--- src/rtl/prng_sponge_pkg.sv ---
// -----------------------------------------------------------------------------
// prng_pkg
// Shared constants for the sponge PRNG: Keccak-f[200] state geometry, the
// 18 round constants (low byte of the standard Keccak RC values), the rho
// rotation amounts reduced mod 8, the FSM state encoding and the 8-bit lane
// rotate helper.
// No ports (package).
// -----------------------------------------------------------------------------
package prng_pkg;

    localparam int STATE_W = 200;
    localparam int NROUNDS = 18;

    typedef logic [7:0] lane_t;

    // FSM encoding kept as plain constants so older tools can consume it.
    typedef logic [1:0] fsm_t;
    localparam fsm_t ST_IDLE    = 2'd0;
    localparam fsm_t ST_PERMUTE = 2'd1;
    localparam fsm_t ST_SQUEEZE = 2'd2;

    localparam lane_t RC [NROUNDS] = '{
        8'h01, 8'h82, 8'h8a, 8'h00, 8'h8b, 8'h01, 8'h81, 8'h09, 8'h8a,
        8'h88, 8'h09, 8'h0a, 8'h8b, 8'h8b, 8'h89, 8'h03, 8'h02, 8'h80
    };

    // Indexed by lane number 5*y + x.
    localparam int unsigned RHO [25] = '{
        0, 1, 6, 4, 3,
        4, 4, 6, 7, 4,
        3, 2, 3, 1, 7,
        1, 5, 7, 5, 0,
        2, 2, 5, 0, 6
    };

    // Rotate towards the MSB; lane bit z lives at lane bit position z.
    function automatic lane_t rotl8(input lane_t v, input int unsigned r);
        logic [15:0] w;
        w = {v, v} << r;
        return w[15:8];
    endfunction

endpackage

--- src/rtl/prng_sponge_if.sv ---
// -----------------------------------------------------------------------------
// prng_sponge_if
// Request / output-word handshake bundle of the sponge PRNG.
//   in_ready  : request strobe          in_seed  : caller seed
//   in_mod    : 1 = use in_seed         in_nwords: words to emit
//   out_rng   : current output word     out_ready: out_rng valid
//   out_ack   : consumer takes word     busy     : request in progress
//   done      : one-cycle completion pulse
// master = requester/consumer side, slave = generator side.
// -----------------------------------------------------------------------------
interface prng_sponge_if #(
    parameter int SEED_W = 96,
    parameter int OUT_W  = 32,
    parameter int CNT_W  = 16
);
    logic              in_ready;
    logic [SEED_W-1:0] in_seed;
    logic              in_mod;
    logic [CNT_W-1:0]  in_nwords;
    logic [OUT_W-1:0]  out_rng;
    logic              out_ready;
    logic              out_ack;
    logic              busy;
    logic              done;

    modport master (
        output in_ready, in_seed, in_mod, in_nwords, out_ack,
        input  out_rng, out_ready, busy, done
    );

    modport slave (
        input  in_ready, in_seed, in_mod, in_nwords, out_ack,
        output out_rng, out_ready, busy, done
    );
endinterface

--- src/rtl/prng_sponge_round.sv ---
// -----------------------------------------------------------------------------
// keccak_f200_round
// One combinational Keccak-f[200] round: theta, rho, pi, chi, iota.
//   state      : current 200-bit state, lane i at state[199-8i -: 8]
//   round      : round index 0..17 (selects the iota constant)
//   state_next : state after the round
// -----------------------------------------------------------------------------
module keccak_f200_round
    import prng_pkg::*;
(
    input  logic [STATE_W-1:0] state,
    input  logic [4:0]         round,
    output logic [STATE_W-1:0] state_next
);

    lane_t a [25];
    lane_t b [25];
    lane_t e [25];
    lane_t c [5];
    lane_t d [5];

    always_comb begin
        // NOTE: every variable gets a default before any conditional or
        // indexed write, so no path can leave it unassigned and infer a latch.
        a          = '{default: '0};
        b          = '{default: '0};
        e          = '{default: '0};
        c          = '{default: '0};
        d          = '{default: '0};
        state_next = '0;

        for (int i = 0; i < 25; i++) a[i] = state[STATE_W-1-8*i -: 8];

        // theta: column parities folded back into every lane
        for (int x = 0; x < 5; x++) c[x] = a[x] ^ a[x+5] ^ a[x+10] ^ a[x+15] ^ a[x+20];
        for (int x = 0; x < 5; x++) d[x] = c[(x+4)%5] ^ rotl8(c[(x+1)%5], 1);

        // rho + pi: lane (x,y) rotated, then moved to (y, 2x+3y)
        for (int y = 0; y < 5; y++)
            for (int x = 0; x < 5; x++)
                b[5*((2*x+3*y)%5) + y] = rotl8(a[5*y+x] ^ d[x], RHO[5*y+x]);

        // chi: row-wise non-linear mix
        for (int y = 0; y < 5; y++)
            for (int x = 0; x < 5; x++)
                e[5*y+x] = b[5*y+x] ^ (~b[5*y+(x+1)%5] & b[5*y+(x+2)%5]);

        // iota
        e[0] = e[0] ^ RC[round];

        for (int i = 0; i < 25; i++) state_next[STATE_W-1-8*i -: 8] = e[i];
    end

endmodule

--- src/rtl/prng_sponge.sv ---
// -----------------------------------------------------------------------------
// prng_sponge
// Sponge PRNG over Keccak-f[200]: loads a seed (or zeros), permutes for 18
// cycles, then squeezes OUT_W-bit words from the top RATE bits, re-permuting
// the whole state whenever the rate is used up.
//   clk   : clock
//   rst_b : asynchronous active-low reset
//   bus   : prng_sponge_if slave (request, output word handshake, status)
// -----------------------------------------------------------------------------
module prng_sponge
    import prng_pkg::*;
#(
    parameter int SEED_W = 96,
    parameter int RATE   = 96,
    parameter int OUT_W  = 32,
    parameter int CNT_W  = 16
)(
    input logic           clk,
    input logic           rst_b,
    prng_sponge_if.slave  bus
);

    localparam int         WORDS      = RATE / OUT_W;
    localparam int         K_W        = $clog2(WORDS) + 1;
    localparam logic [4:0] LAST_ROUND = 5'(NROUNDS - 1);

    fsm_t               fsm_q, fsm_d;
    logic [STATE_W-1:0] state_q, state_d, round_out, seed_lanes;
    logic [4:0]         round_q, round_d;
    logic [K_W-1:0]     k_q, k_d;
    logic [CNT_W-1:0]   remaining_q, remaining_d;
    logic               zero_pend_q, zero_pend_d;
    logic               done_q, done_d;
    logic               out_ready_q, out_ready_d;
    logic [OUT_W-1:0]   out_rng_q, out_rng_d;

    keccak_f200_round u_round (
        .state      (state_q),
        .round      (round_q),
        .state_next (round_out)
    );

    // Seed byte b lands in lane b (byte order reversed into lane order).
    always_comb begin
        seed_lanes = '0;
        for (int b = 0; b < SEED_W/8; b++)
            seed_lanes[STATE_W-1-8*b -: 8] = bus.in_seed[8*b +: 8];
    end

    always_comb begin
        fsm_d       = fsm_q;
        state_d     = state_q;
        round_d     = round_q;
        k_d         = k_q;
        remaining_d = remaining_q;
        zero_pend_d = 1'b0;
        done_d      = zero_pend_q;   // zero-length request completes a cycle late

        case (fsm_q)
            ST_IDLE: begin
                if (bus.in_ready) begin
                    state_d     = bus.in_mod ? seed_lanes : '0;
                    remaining_d = bus.in_nwords;
                    round_d     = '0;
                    k_d         = '0;
                    if (bus.in_nwords == '0) zero_pend_d = 1'b1;
                    else                     fsm_d       = ST_PERMUTE;
                end
            end
            ST_PERMUTE: begin
                state_d = round_out;
                if (round_q == LAST_ROUND) begin
                    round_d = '0;
                    k_d     = '0;
                    fsm_d   = ST_SQUEEZE;
                end else begin
                    round_d = round_q + 5'd1;
                end
            end
            ST_SQUEEZE: begin
                if (bus.out_ack) begin
                    remaining_d = remaining_q - CNT_W'(1);
                    k_d         = k_q + K_W'(1);
                    // Exit test on the pre-decrement value: remaining never wraps.
                    if (remaining_q == CNT_W'(1)) begin
                        fsm_d  = ST_IDLE;
                        done_d = 1'b1;
                    end else if (k_q == K_W'(WORDS - 1)) begin
                        fsm_d   = ST_PERMUTE;
                        round_d = '0;
                    end
                end
            end
            default: fsm_d = ST_IDLE;
        endcase

        // Outputs are registered from next-state so they line up with the FSM.
        out_ready_d = (fsm_d == ST_SQUEEZE);
        out_rng_d   = out_ready_d ? state_d[STATE_W-1-OUT_W*int'(k_d) -: OUT_W] : '0;
    end

    // NOTE: the sponge state is an ordinary register, not a RAM, so it is
    // cleared on reset; an aborted request leaves no seed material behind.
    always_ff @(posedge clk or negedge rst_b) begin
        if (!rst_b) begin
            fsm_q       <= ST_IDLE;
            state_q     <= '0;
            round_q     <= '0;
            k_q         <= '0;
            remaining_q <= '0;
            zero_pend_q <= 1'b0;
            done_q      <= 1'b0;
            out_ready_q <= 1'b0;
            out_rng_q   <= '0;
        end else begin
            // NOTE: non-blocking assignments so every register samples the
            // pre-edge values regardless of statement order.
            fsm_q       <= fsm_d;
            state_q     <= state_d;
            round_q     <= round_d;
            k_q         <= k_d;
            remaining_q <= remaining_d;
            zero_pend_q <= zero_pend_d;
            done_q      <= done_d;
            out_ready_q <= out_ready_d;
            out_rng_q   <= out_rng_d;
        end
    end

    assign bus.busy      = (fsm_q != ST_IDLE);
    assign bus.done      = done_q;
    assign bus.out_ready = out_ready_q;
    assign bus.out_rng   = out_rng_q;

endmodule

--- src/flat_wrapper.sv ---
// flat-port wrapper written by rule: the top's interface ports become plain ports
module prng_sponge_flat import prng_pkg::*;
#(
    parameter int SEED_W = 96,
    parameter int RATE   = 96,
    parameter int OUT_W  = 32,
    parameter int CNT_W  = 16
)
  (clk, rst_b, bus_in_ready, bus_in_seed, bus_in_mod, bus_in_nwords, bus_out_ack, bus_out_rng, bus_out_ready, bus_busy, bus_done);
  prng_sponge_if #(.SEED_W(SEED_W), .OUT_W(OUT_W), .CNT_W(CNT_W)) bus_i ();
  input logic clk;
  input logic rst_b;
  input wire logic [$bits(bus_i.in_ready)-1:0] bus_in_ready;
  input wire logic [$bits(bus_i.in_seed)-1:0] bus_in_seed;
  input wire logic [$bits(bus_i.in_mod)-1:0] bus_in_mod;
  input wire logic [$bits(bus_i.in_nwords)-1:0] bus_in_nwords;
  input wire logic [$bits(bus_i.out_ack)-1:0] bus_out_ack;
  output wire logic [$bits(bus_i.out_rng)-1:0] bus_out_rng;
  output wire logic [$bits(bus_i.out_ready)-1:0] bus_out_ready;
  output wire logic [$bits(bus_i.busy)-1:0] bus_busy;
  output wire logic [$bits(bus_i.done)-1:0] bus_done;
  assign bus_i.in_ready = bus_in_ready;
  assign bus_i.in_seed = bus_in_seed;
  assign bus_i.in_mod = bus_in_mod;
  assign bus_i.in_nwords = bus_in_nwords;
  assign bus_i.out_ack = bus_out_ack;
  assign bus_out_rng = bus_i.out_rng;
  assign bus_out_ready = bus_i.out_ready;
  assign bus_busy = bus_i.busy;
  assign bus_done = bus_i.done;
  prng_sponge #(.SEED_W(SEED_W), .RATE(RATE), .OUT_W(OUT_W), .CNT_W(CNT_W)) u_core (.clk(clk), .rst_b(rst_b), .bus(bus_i));
endmodule
--- config.mk ---
export PLATFORM = ihp-sg13g2
export DESIGN_NAME = prng_sponge_flat
export DESIGN_NICKNAME = d
export VERILOG_FILES = /design/src/rtl/prng_sponge_pkg.sv /design/src/rtl/prng_sponge_if.sv /design/src/rtl/prng_sponge_round.sv /design/src/rtl/prng_sponge.sv /design/src/flat_wrapper.sv
export SDC_FILE = /design/constraint.sdc
export NUM_CORES = 1
export LEC_CHECK = 0
export ABC_AREA = 1
export BUFFER_PORTS_ARGS = -buffer_cell sg13g2_buf_2
export CAP_MARGIN = 20
export CORE_MARGIN = 30
export CORE_UTILIZATION = 50
export CTS_CLUSTER_DIAMETER = 80
export CTS_CLUSTER_SIZE = 8
export DETAILED_ROUTE_END_ITERATION = 8
export PLACE_DENSITY = 0.64
export REMOVE_ABC_BUFFERS = 1
export SLEW_MARGIN = 20
export SYNTH_ARGS = -nofsm -noshare
export SYNTH_HDL_FRONTEND = slang
export SYNTH_SLANG_ARGS = --single-unit
--- constraint.sdc ---
create_clock -name clk -period 5.1 [get_ports clk]
set_clock_uncertainty 0.15 [all_clocks]
set_input_delay 1.02 -clock clk [delete_from_list [all_inputs] [get_ports clk]]
set_output_delay 1.02 -clock clk [all_outputs]
set_load 0.005 [all_outputs]
==> impl_results.md <==
- Outcome: completed
- Clock Pin Slew Worst Setup and Hold Paths: 0.02 ns
- Leading cell types by count after synthesis: nand2_1, nand3_1, xnor2_1
- Startpoint-to-endpoint class of the critical path: in2reg
- Synthesized instance count: 3,538
- Number of synthesis warnings: 1
- Post-synthesis sequential area ratio: 29.5%
- Critical Path Max Stage Delay: 0.31 ns
- Flip-flop and latch count after synthesis: 260
- Most frequent cell after synthesis: nand2_1
- Inserted Clock Buffers: 46
- Critical path capture point type: flop
- Die extent in x: 354 um
- Max_slew headroom: 74.0%
- Worst flop-to-flop path endpoint: u_core.bus.out_rng[21]$_DFF_PN0_
- Max-slew violation count: 0
- Detailed-route vias per instance: 6.79
- Buffer type at the clock tree root: buf_16
- CP most frequent cell: nand2_1
- Worst min-delay path class: reg2reg
- Final WL: 134,000 um
- Final worst slack: 1.68 ns
- Non-filler cells in the finished layout: 3,653
- Crit-path cells: buf_2 > inv_1 > a21oi_1 > nor2_1 > a221oi_1 > a21oi_1 > inv_1 > a21oi_1 > buf_1 > buf_1 > buf_1 > nand2_1 > nand2_1 > nand2_1 > nand2_1 > nand2_1 > nor2b_1
- Count of hold-fix buffers inserted at cts: 0
- Number of filler instances in the final layout: 5,156
- Fin Setup TNS: 0 ns
- Bufs on Longest Clock Path: 3
- Detail-routed net length per standard cell: 36.7 um
- Worst EP arrival: 3.43 ns
- Launch instance of the worst register-to-register path: u_core.state_q[106]$_DFF_PN0_
- Final-report hold violation count: 0
- Hold path endpoint: u_core.bus.done$_DFF_PN0_
- Share of cells above drive strength 1: 9.61%
- Die outline area: 0.125 mm2
- Proportion of netlist area held by the largest area contributor: 29.5%
- Share of the clock period used by the worst path: 67.0%
- CP startpoint kind: input pin
- Number of distinct library cells after synthesis: 32
- Placed Cells: 3,593
- Worst Min Path Start: u_core.zero_pend_q$_DFF_PN0_
- Number of diodes: 0
- Pre-antenna DRT Iters: 5
- Average instance area after synthesis: 12.2 um2
- Pins over their fanout limit: 0
- Remaining Overflow, GRT: 0
- Main flop type after synthesis: dfrbpq_1
- Worst slew pin tran: 0.653 ns
- Global placer's final weighted congestion: 0.570
- Number of design rule violations left after detail routing: 0
- Required time of the critical path: 5.11 ns
- Slowest cell on crit path: a21oi_1
- Count of buffers inserted at the top-level ports: 151
- Resized cells post-CTS: 0
- Pin count of the biggest net entering global routing: 9
- Worst reg-to-reg path cell count: 16
- Die Height: 354 um
- Global-route wire length before repair: 188,000 um
- Finish-stage setup viols: 0
- Flop2flop setup slack: 2.12 ns
- Antenna Violating Nets Remaining: 0
- Area Overhead vs Synth: 3.12%
- All-Layer GR Usage: 13.5%
- Metal4 layer wire length in the routed design: 12,700 um
- Main area contributors after synthesis: dfrbpq_1, nand2_1, nand3_1
- Routed length on Metal2: 57,200 um
- Detailed placement HPWL: 115,000 um
- Worst setup timing slack at the placement stage: 1.42 ns
- Final worst path period need: 3.42 ns
- Tapcells inserted: 0
- Top cell type by total area after synthesis: dfrbpq_1
- Detailed-route via count: 24,800
- Critical path's top delay family: buffers and inverters
- Setup Buffers After CTS: 0
- Area of the mapped netlist: 0.0432 mm2
- CTS tree: done
- Setup repair after global routing missed its margin: false
- Number of standard-cell rows in the floorplan: 77
- Placeable core area: 0.0854 mm2
- CP bufs+invs: 6
- Initial cell density of the core: 50.6%
- Via count of the first global-routing pass: 23,200
- DRC violation total after the first TritonRoute iteration: 2,031
- Maximum fanout along the worst path: 8
- Insertion delay to the later sink of the worst-skew pair: 0.29 ns
- Max-Cap Viols: 0
- CTS H-Tree Depth: 3
- Maximum clock rate: 293 MHz
- Number of antenna violations at the first check in global routing: 0
- Routed wire length on Metal3: 62,600 um
- Hold Path Cell Cnt: 2
- Number of clock sinks: 260
- I/O pin cnt: 152
- Post-layout net count: 3,758
-- tightest hold or removal path, delay by kind of cell, from the launching register on --
kind                   cells  cell delay, ns
buffers and inverters      1            0.03
flip-flops                 1            0.17
AO/OA/AOI/OAI              1            0.05
-- worst max path at each step --
| stage | slack [ns] | cells past startpoint | start | to |
|---|---|---|---|---|
| final | 1.68 | 17 | bus_in_ready | u_core.bus.out_rng[5]$_DFF_PN0_ |
| after global routing | 1.47 | 17 | bus_in_ready | u_core.bus.out_rng[5]$_DFF_PN0_ |
| after CTS | 1.76 | 17 | bus_in_ready | u_core.bus.out_rng[5]$_DFF_PN0_ |
| after detailed placement | 1.42 | 16 | bus_in_ready | u_core.bus.out_rng[21]$_DFF_PN0_ |
| after global placement | 1.60 | 16 | bus_in_ready | u_core.bus.out_rng[5]$_DFF_PN0_ |
| after floorplan | -2.10 | 12 | u_core.fsm_q[0]$_DFF_PN0_ | u_core.bus.out_rng[5]$_DFF_PN0_ |
-- cell families (layout without fill, tap and decap cells) --
family | after synthesis | count (layout) | synth area share, %
AND/OR/NAND/NOR | 2023 | 2023 | 37.6
flip-flops | 260 | 260 | 29.5
buffers and inverters | 508 | 623 | 11.9
XOR/XNOR | 384 | 384 | 12.9
AO/OA/AOI/OAI | 363 | 363 | 8.15
-- metrics by stage --
| stage | utilization, % | hold slack (ns) | instance area, um2 |
|---|---|---|---|
| 2_1_floorplan | - | 0.0998 | 39300 |
| 3_5_place_dp | 49.3 | 0.136 | 42100 |
| 3_3_place_gp | 49.3 | 0.123 | 42100 |
| 6_report | 52.2 | 0.141 | 44600 |
| 4_1_cts | 52.2 | 0.144 | 44600 |
| 5_1_grt | 52.2 | 0.169 | 44600 |
-- cells in the final DEF, fill, tap and decap left out, drive strengths merged --
cell type,instances
nand3,482
nor3,26
inv,228
xor2,115
and2,1
nand3b,6
nand2,1333
nor2b,29
or2,10
xnor2,269
buf,395
a221oi,2
nor2,75
a21o,9
dfrbpq,260
nor4,8
nand2b,49
a21oi,139
nand4,4
a22oi,98
o21ai,115
-- sequential cells by signal (all words and copies together) (netlist names) --
signal              flops
u_core.bus.done         1
u_core.remaining_q     16
u_core.round_q          5
u_core.zero_pend_q      1
u_core.bus.out_rng     32
u_core.fsm_q            2
u_core.state_q        200
u_core.k_q              3
-- metal layers --
metal   part of all wire [%]  track usage (%)
Metal3                    47             22.8
Metal4                   9.5             1.73
Metal5                   1.2            0.509
Metal2                    43             29.8
-- area by class of cell --
cell class	instances	area [um2]	area share [%]
inverters	222	1290	2.89
flip-flops and latches	260	12700	28.6
clock inverters	6	47.2	0.106
multi-input cells	2770	25300	56.8
repair buffers	341	2750	6.18
clock buffers	54	2410	5.40
Power is not shown: default switching activity piles up to over one toggle a cycle in this logic, so the estimate is an artifact.
